[src/rtl/time_set_ctrl_pkg.sv]
// time_set_ctrl_pkg: state encodings and helpers shared by the clock time-set blocks
package time_set_ctrl_pkg;
  localparam int STATE_W = 2;
  typedef logic [STATE_W-1:0] state_t;
  localparam state_t RUN     = 2'd0;
  localparam state_t SET_H   = 2'd1;
  localparam state_t SET_M10 = 2'd2;
  localparam state_t SET_M1  = 2'd3;
  // The mode cycle is a plain wrap-around count through the four states.
  function automatic state_t next_mode(input state_t s);
    return s + 2'd1;
  endfunction
endpackage

[src/rtl/edge_det.sv]
// edge_det: one-cycle rising-edge pulse; history resets high so a level already high at reset release is not an edge
module edge_det (
  input  logic in_clk,
  input  logic rst,
  input  logic d,
  output logic pulse
);
  logic prev_q;
  always_ff @(posedge in_clk) begin
    if (!rst) prev_q <= 1'b1;
    else      prev_q <= d;
  end
  assign pulse = d & ~prev_q;
endmodule

[src/rtl/time_set_ctrl.sv]
// time_set_ctrl: run/set mode FSM issuing registered digit-increment pulses and a field blink enable
module time_set_ctrl
  import time_set_ctrl_pkg::*;
(
  input  logic                in_clk,
  input  logic                rst,
  input  logic                clk_s10,
  input  logic                clk_m1,
  input  logic                mode_btn,
  input  logic                inc_btn,
  input  logic                m1_max,
  input  logic                m10_max,
  output logic                inc_m1,
  output logic                inc_m10,
  output logic                inc_h,
  output logic [STATE_W-1:0]  mode,
  output logic                blink
);
  logic s10_e, m1_e, mode_e, inc_e;
  logic run, tick, set_inc;
  state_t state_q, state_d;
  logic blink_q, blink_d;
  logic inc_m1_q, inc_m1_d, inc_m10_q, inc_m10_d, inc_h_q, inc_h_d;

  edge_det u_s10  (.in_clk(in_clk), .rst(rst), .d(clk_s10),  .pulse(s10_e));
  edge_det u_m1   (.in_clk(in_clk), .rst(rst), .d(clk_m1),   .pulse(m1_e));
  edge_det u_mode (.in_clk(in_clk), .rst(rst), .d(mode_btn), .pulse(mode_e));
  edge_det u_inc  (.in_clk(in_clk), .rst(rst), .d(inc_btn),  .pulse(inc_e));

  assign run = state_q == RUN;
  // A mode press wins over a simultaneous increment press.
  assign tick    = run & m1_e;
  assign set_inc = ~run & inc_e & ~mode_e;

  always_comb begin
    state_d   = mode_e ? next_mode(state_q) : state_q;
    blink_d   = (mode_e | run) ? 1'b0 : blink_q ^ s10_e;
    inc_m1_d  = tick | (set_inc & (state_q == SET_M1));
    inc_m10_d = (tick & m1_max) | (set_inc & (state_q == SET_M10));
    inc_h_d   = (tick & m1_max & m10_max) | (set_inc & (state_q == SET_H));
  end

  always_ff @(posedge in_clk) begin
    if (!rst) begin
      state_q   <= RUN;
      blink_q   <= 1'b0;
      inc_m1_q  <= 1'b0;
      inc_m10_q <= 1'b0;
      inc_h_q   <= 1'b0;
    end else begin
      state_q   <= state_d;
      blink_q   <= blink_d;
      inc_m1_q  <= inc_m1_d;
      inc_m10_q <= inc_m10_d;
      inc_h_q   <= inc_h_d;
    end
  end

  assign mode    = state_q;
  assign blink   = blink_q;
  assign inc_m1  = inc_m1_q;
  assign inc_m10 = inc_m10_q;
  assign inc_h   = inc_h_q;
endmodule

[config.mk]
export PLATFORM = asap7
export DESIGN_NAME = time_set_ctrl
export DESIGN_NICKNAME = d
export VERILOG_FILES = /design/src/rtl/time_set_ctrl_pkg.sv /design/src/rtl/edge_det.sv /design/src/rtl/time_set_ctrl.sv
export SDC_FILE = /design/constraint.sdc
export NUM_CORES = 1
export LEC_CHECK = 0
export BUFFER_PORTS_ARGS = -buffer_cell BUFx2_ASAP7_75t_R
export CAP_MARGIN = 20
export CORE_AREA = 2.5 2.5 6.6 6.8
export CORNER = TC
export CTS_BUF_LIST = BUFx8_ASAP7_75t_R
export CTS_CLUSTER_SIZE = 40
export DETAILED_ROUTE_END_ITERATION = 12
export DIE_AREA = 0 0 9.1 9.3
export PLACE_DENSITY_LB_ADDON = 0.3
export SLEW_MARGIN = 10
export SYNTH_ARGS = -nofsm -noshare
export SYNTH_HDL_FRONTEND = slang
export SYNTH_SLANG_ARGS = --single-unit
export TNS_END_PERCENT = 30
[constraint.sdc]
# times in ps, capacitances in fF
create_clock -name in_clk -period 510 [get_ports in_clk]
set_input_delay 25.5 -clock in_clk [delete_from_list [all_inputs] [get_ports in_clk]]
set_output_delay 25.5 -clock in_clk [all_outputs]
set_load 2 [all_outputs]
Yosys cells after proc, flatten, opt, wreduce, memory -nomap -nowiden:

Cells that the tools add are included.

* eq/ne operators: 3
* reductions and logical operators: 2
* add/sub/neg operators: 1
* bitwise gates (word level): 24

Operator list (number)
* $and 1x1->1: 12
* $not 1->1: 7
* $eq 2x2->1 const B: 2
* $or 1x1->1: 4
* $add 2x1->2 const B: 1
* $eq 2x1->1 const B: 1
* $logic_not 2->1: 1
* $reduce_or 2->1: 1
* $xor 1x1->1: 1

* input bits: 8
* bits in registers: 10
* logic and storage cells: 39
* output and inout port bits: 6

Longest topological paths before layout:

Gate-level depths: netlist of the first run.

* depth after elaboration: 6
* mapped depth: 4
* mapped depth without buffers: 3

Modules after synthesis:

Synthesis of the first run repeated with hierarchy kept, for this count alone.

* cell total of the unflattened synthesis: 47
* area, all modules: 6.634 µm²

Modules (own cells, without submodules)
* time_set_ctrl: area each 4.068 µm², cells each 31, times used 1
* edge_det: area each 0.642 µm², cells each 4, times used 4

Worst setup path after synthesis of the first run:

Ideal clock, no wire load.

* path type: register to register
* from: register state_q[1] (netlist: mode[1])
* to: register inc_h_q (netlist: inc_h)
* library setup time: 20.3 ps
* cell stages (with the launch flop): 4
* arrival time: 161.0 ps
* path slack: 328.7 ps
* path buffers: 0
* period minus slack after synthesis: 181.3 ps
* required time: 489.7 ps
* path through: DFFHQNx1 > AND4x1 > AND3x1 > AO32x2

* word-level cells in the longest chain between the ends: 6
* elaborated cells between the ends (all ways): 10
* classes of those cells: eq/ne (1); bitwise (8); reduce/logical (1)

RTL lines
* start: declaration: line time_set_ctrl.sv:21 `state_t state_q, state_d;`
* start signal: assignment: line time_set_ctrl.sv:51 `state_q <= state_d;`
* $logic_not 2->1: line time_set_ctrl.sv:30 `assign run = state_q == RUN;`
* $not 1->1: line time_set_ctrl.sv:33 `assign set_inc = ~run & inc_e & ~mode_e;`
* $and 1x1->1 (2 in a row): line time_set_ctrl.sv:33
* $and 1x1->1: line time_set_ctrl.sv:40 `inc_h_d = (tick & m1_max & m10_max) | (set_inc & (state_q == SET_H));`
* $or 1x1->1 *: line time_set_ctrl.sv:40
* end signal: assignment: line time_set_ctrl.sv:55 `inc_h_q <= inc_h_d;`
* end: declaration: line time_set_ctrl.sv:23 `logic inc_m1_q, inc_m1_d, inc_m10_q, inc_m10_d, inc_h_q, inc_h_d;`

Mark *: on every way between the ends. The rest lies on a longest branch, timed or not.
A chain may end at the register's enable or synchronous reset.

Worst setup path in the final report of the first run:

* from: register state_q[1] (netlist: mode[1])
* to: output mode[1]

RTL lines
* end: declaration: line time_set_ctrl.sv:16 `output logic [STATE_W-1:0] mode,`

No word-level cell between the ends.

==> results.toml, run 1 <==
[detailed_routing]
drcViolationCount = 0
dr_wl_m4_um = 10
wl_m2_um = 30
vias = 395
via_per_inst = 4.34
wl_m3_um = 51
dr.pass1.iters = 2
routed_wl_um = 109
ant_nets = 0
post_drt_wl_per_cell_um = 1.20
drt_iter0_markers = 15

[timing]
worstMarginPinSlew_ps = 59.9
rsz0062_at_grt = "no"
slew_violations = 0
setup_violations = 0
hold_viol = 0
worst_slack_ps = 320
timing.slew.headroom = 0.813
min_period_ps = 190
tns_ps = 0
finalClockSkew_ps = 1.04
max_freq_mhz = 5260
finalCritPeriodShare = 0.373

[placement]
place_area_um2 = 7.48
dp_worst_setup_slack_ps = 320
place.gp.congestion = 0.452
dp.final_hpwl_um = 92.8
io_buffers = 13

[finish]
num-fill-cells = 91
drive_above_1_share = 0.377
final_area_um2 = 8.18
multiInputGateArea_um2 = 2.25
syn_to_final_growth_pct = 39.2
antenna_cells = 0
utilization = 0.499
finalNetCount = 70
seqCellArea_um2 = 2.92

[setup_path]
worstPathCellList = "INVx1 > BUFx2"
cp_slowest_cell = "DFFHQNx1"
r2r_end = "inc_h"
critPathTopFamily = "flip-flops"
path_buf_inv = 2
crit_path_start_kind = "register"
arrival_ps = 165
critPathMaxStageDelay_ps = 70
r2r_cells = 3
ff2ff_setup_slack_ps = 324
setup.worst_path.class = "reg2out"
r2r_start = "mode[0]"
critPathRequiredTime_ps = 485
path_max_fanout = 6
cp-end-kind = "primary output"

[synth]
synth_cells = 46
ys_ff_latch = 10
ys_types = 16
ys_seq_area_frac = 0.496
syn_area_um2 = 5.88
avgSynthCellArea_um2 = 0.128
synth_fp_nets = 54
yosysWarningCount = 1

[pwr]
power_w = 0.0000645
leakage_nw = 6.99
powerDensity_nw_per_um2 = 7890
ir_worst_vdd_uv = 1990

[clock_network]
cts_tree = "built"
numCtsBuffers = 3
clock-sinks = 10
clk_latency_ps = 42
path_clk_slew_ps = 11
cts-resized-gates = 0
clockBufferDepth = 2
clockRootBuffer = "BUFx8"
holdBufCountCts = 0
postCtsSetupBuffers = 0
htreeDepth = 1

[global_route]
globalRoute.totalOverflow = 0
grt_pass1_vias = 410
grt_max_degree = 12
globalRouteTotalUtil = 0.0174
grt_pass1_wl_um = 179

[worst_hold_path]
hold_end = "u_m1.prev_q"
hold_class = "in2reg"
hold_depth = 3
hold_start = "clk_m1"

[floorplanning]
die-area_um2 = 84.6
start_util = 0.358
boundaryPins = 14
row_count = 15
die_x_um = 9.10
coreArea_um2 = 16.4
die_y_um = 9.30

[flow_run]
cap_violations = 0

[outcome]
status = "finished clean"
-- cells by family (layout without fill, tap and decap cells) --
kind of cell | Yosys count | count (layout) | share of synthesized area
AO/OA/AOI/OAI | 5 | 5 | 0.0893
flip-flops | 10 | 10 | 0.496
XOR/XNOR | 1 | 1 | 0.0273
AND/OR/NAND/NOR | 17 | 17 | 0.266
buffers and inverters | 13 | 28 | 0.122
-- how the worst max path moves through the flow --
stage	from	endpoint	slack, ps	cells past startpoint
after floorplan	mode[1]	inc_h	329	3
after global placement	mode[0]	inc_h	324	3
after detailed placement	mode[0]	inc_h	320	3
after CTS	mode[1]	mode[1]	320	2
after global routing	mode[0]	mode[0]	314	2
final	mode[1]	mode[1]	320	2
-- worst min-delay path, stage by stage --
cell and delay [ps]:
BUFx2 16, INVx1 8, NAND2x1 8
-- registers in the layout, summed over array words and instances, names as in the netlist --
register       cells
inc_m10            1
blink              1
inc_m1             1
u_m1.prev_q        1
mode               2
inc_h              1
u_mode.prev_q      1
u_inc.prev_q       1
u_s10.prev_q       1
-- through the flow --
stage	hold slack [ps]	instances
3_5_place_dp	49.4	87
5_1_grt	5.36	91
3_3_place_gp	49.4	87
4_1_cts	3.90	91
2_1_floorplan	28.9	46
6_report	3.69	91
-- Yosys cell counts --
cell type,count,area share
OAI21x1,1,0.020
OA21x2,1,0.017
BUFx6f,1,0.025
NAND2x1,6,0.089
INVx2,1,0.0099
OR3x1,2,0.030
AND5x1,2,0.040
XNOR2x2,1,0.027
INVx1,10,0.074
AO21x1,2,0.030
AND3x1,4,0.060
AND4x1,1,0.017
DFFHQNx1,10,0.50
BUFx2,1,0.012
AO32x2,1,0.022
AND2x2,2,0.030
-- area by class of cell --
cell class / instances / area share
Timing Repair Buffer: 13 / 0.116
Sequential cell: 10 / 0.357
Multi-Input combinational cell: 23 / 0.275
Tap cell: 30 / 0.107
Inverter: 11 / 0.0606
Clock buffer: 4 / 0.0856
-- layer usage --
| layer | part of all wire | vias to the layer above | track usage |
|---|---|---|---|
| M7 | 0 | - | 0 |
| M6 | 0 | 0 | 0 |
| M5 | 0.16 | 0 | 0.0201 |
| M4 | 0.092 | 13 | 0.00794 |
| M3 | 0.47 | 21 | 0.0322 |
| M2 | 0.28 | 186 | 0.0260 |
| M1 | - | 175 | - |
-- report_power, final --
part / switching [W] / internal, W / total (W)
registers: 0.000000613 / 0.0000242 / 0.0000248
logic: 0.00000226 / 0.00000227 / 0.00000453
clock network: 0.00000881 / 0.0000264 / 0.0000352
total: 0.0000117 / 0.0000529 / 0.0000645
-- cell usage in the layout (no fill, tap or decap) --
cell	synthesis	final
BUFx2	1	13
INVx1	10	10
DFFHQNx1	10	10
NAND2x1	6	6
AND3x1	4	4
BUFx8	0	4
AND2x2	2	2
OR3x1	2	2
AO21x1	2	2
AND5x1	2	2
INVx2	1	1
XNOR2x2	1	1
OAI21x1	1	1
AND4x1	1	1
OA21x2	1	1
AO32x2	1	1
Note: power is estimated with default switching activity, not from simulation.
==> inputs of run 2 (changes only) <==
- ABC_AREA: default -> 1
- clock period: 510 -> 160 ps (I/O delays scaled with it)
==> run 2 against run 1 <==
The run now ends with setup timing unresolved. Critical path depth is the same. Combinational power rose to 5.5 times the previous value. Sequential cell count stayed put.
==> results.toml, run 2 <==
[outcome]
status = "complete, but fails checks"
violations = "setup timing"

[pwr]
ir_worst_vdd_uv = 3990
switching_share = 0.215
powerDensity_nw_per_um2 = 19200
p_comb_frac = 0.127
switchingPower_w = 0.0000423
clock_power_share = 0.473
seqPwrFrac = 0.400
p_int_w = 0.000154
leakage_nw = 9.79

[timing]
slew_violations = 0
hold_viol = 0
finalClockSkew_ps = 0.695
rsz0062_at_grt = "yes"
worst_slack_ps = -4.05
min_period_ps = 164
finalCritPeriodShare = 1.03
setup_violations = 1
timing.slew.headroom = 0.853
max_freq_mhz = 6100
worstMarginPinSlew_ps = 47.1

[setup_path]
r2r_start = "mode[1]"
r2r_cells = 5
worstPathCellList = "INVx4 > BUFx6f"
critPathRequiredTime_ps = 152
cp-end-kind = "primary output"
path_max_fanout = 5
r2r_end = "inc_h"
setup.worst_path.class = "reg2out"
ff2ff_setup_slack_ps = 1
critPathMaxStageDelay_ps = 77
crit_path_start_kind = "register"
arrival_ps = 156
cp_slowest_cell = "DFFHQNx2"

[floorplanning]
die_y_um = 9.30
start_util = 0.425
coreArea_um2 = 16.4
die_x_um = 9.10
boundaryPins = 14
die-area_um2 = 84.6
row_count = 15

[detailed_routing]
routed_wl_um = 136
vias = 474
post_drt_wl_per_cell_um = 1.28
ant_nets = 0
drcViolationCount = 0
dr.pass1.iters = 3
drt_iter0_markers = 18
via_per_inst = 4.47

[synth]
yosysTopAreaCellShare = 0.418
yosysTopAreaCell = "DFFHQNx1"
yosysWarningCount = 1
yosys-top-cells-count = "10 x DFFHQNx1, 5 x INVx1, 5 x NAND2x1"
synth_most_common_cell = "DFFHQNx1"
synthTopCellsByArea = "DFFHQNx1 42%, NAND3x1 6.9%, NAND2x1 6.3%"
ys_ff_latch = 10
avgSynthCellArea_um2 = 0.142
synthArstFlopShare = 0
syn_area_um2 = 6.97
ys_seq_area_frac = 0.418
synth_fp_nets = 57
synth_cells = 49
ys_types = 21
synth_ff_type = "DFFHQNx1"

[global_route]
busiest_layer = "M3"
use_m3 = 0.0379
globalRouteTotalUtil = 0.0227
grtUsagem4 = 0.0228
gr-usage-m2 = 0.0362
grt_max_degree = 10
grt_pass1_vias = 493
grt_pass1_wl_um = 224
globalRoute.totalOverflow = 0

[clock_network]
clock-sinks = 10
numCtsBuffers = 3
clk_latency_ps = 42
clockRootBuffer = "BUFx8"
clockBufferDepth = 2
cts_tree = "built"
path_clk_slew_ps = 11
htreeDepth = 1

[placement]
dp_worst_setup_slack_ps = -2.39
place.gp.congestion = 0.465
dp.final_hpwl_um = 100
io_buffers = 13
dp.cells = 93

[worst_hold_path]
hold_end = "blink"
hold_start = "rst"
hold_class = "in2reg"
hold_depth = 3

[flow_run]
cap_violations = 0

[finish]
finalNetCount = 85
final_common_cell = "BUFx2"
layout_common_cells = "18 x BUFx2, 9 x DFFHQNx1, 6 x INVx1"
antenna_cells = 0
drive_above_1_share = 0.579
largest_reg_flops = 2
num-fill-cells = 87
final_cells = 106
syn_to_final_growth_pct = 46.9
==> run 2: cell types whose count changed after synthesis, moves of 2 or more <==
cell | previous run | this run
AO21x1 | 2 | 0
NOR2x1 | 0 | 3
AND3x1 | 4 | 1
AND5x1 | 2 | 0
INVx1 | 10 | 5
OR3x1 | 2 | 0
OR2x2 | 0 | 4
AOI21x1 | 0 | 3
NAND3x1 | 0 | 3
==> run 2: logic make-up (layout without fill, tap and decap cells) <==
logic type	after synthesis	count (layout)	share of synthesized area
compound gates	6	6	0.100
xor+xnor	1	1	0.0230
simple gates	23	23	0.351
flops	10	10	0.418
buf+inv	9	36	0.107
==> run 2: critical path: cells and delay by family (launching register included) <==
kind | cells | cell delay (ps)
buffers and inverters | 2 | 36
flip-flops | 1 | 77
==> run 2: area by class of cell <==
cell class / instances / area, µm² / share of cell area
multi-input cells: 30 / 3.37 / 0.329
flip-flops and latches: 10 / 2.93 / 0.286
repair buffers: 24 / 2.01 / 0.197
well taps: 30 / 0.875 / 0.0855
clock buffers: 3 / 0.525 / 0.0513
inverters: 8 / 0.481 / 0.0470
clock inverters: 1 / 0.0437 / 0.00427
==> run 2: timing repair <==
item / CTS / global route
setup buffers: 2 / 0
hold buffers: 7 / 0
gates resized for setup: 4 / 3
endpoints found under the hold margin: 8 / 0
cloned: 0 / 0
endpoints found under the setup margin: 2 / 5
==> run 2: through the flow <==
step	util	total power [W]	setup TNS [ps]	cell area, µm²	hold slack [ps]
after floorplan	-	0.0000951	-0.914	6.98	11.6
after global placement	0.535	0.000101	-1.21	8.78	32.7
after detailed placement	0.535	0.000101	-2.82	8.78	32.5
after CTS	0.617	0.000197	-4.01	10.1	3.66
after global routing	0.624	0.000201	-17.2	10.2	4.96
final	0.624	0.000196	-4.05	10.2	3.52
==> run 2: power by group through the flow <==
| stage | registers (W) | clock network (W) | logic, W |
|---|---|---|---|
| 2_1_floorplan | 0.0000804 | 0 | 0.0000147 |
| 3_3_place_gp | 0.0000803 | 0 | 0.0000207 |
| 3_5_place_dp | 0.0000804 | 0 | 0.0000208 |
| 4_1_cts | 0.0000786 | 0.0000936 | 0.0000244 |
| 5_1_grt | 0.0000786 | 0.0000966 | 0.0000262 |
| 6_report | 0.0000786 | 0.0000928 | 0.0000249 |
==> run 2: per-layer routing <==
metal,vias up,part of all wire,wire [µm]
M1,206,-,-
M2,240,0.33,45
M3,19,0.42,57
M4,9,0.17,23
M5,0,0.066,9
M6,0,0,0
M7,-,0,0
==> run 2: worst max path at each step <==
stage | end | slack [ps] | cells after the start | start
2_1_floorplan | inc_m10 | -0.9 | 4 | mode[1]
3_3_place_gp | inc_m10 | -1 | 4 | mode[1]
3_5_place_dp | inc_m10 | -2 | 4 | mode[1]
4_1_cts | mode[1] | -4 | 2 | mode[1]
5_1_grt | mode[1] | -8 | 2 | mode[1]
6_report | mode[1] | -4 | 2 | mode[1]
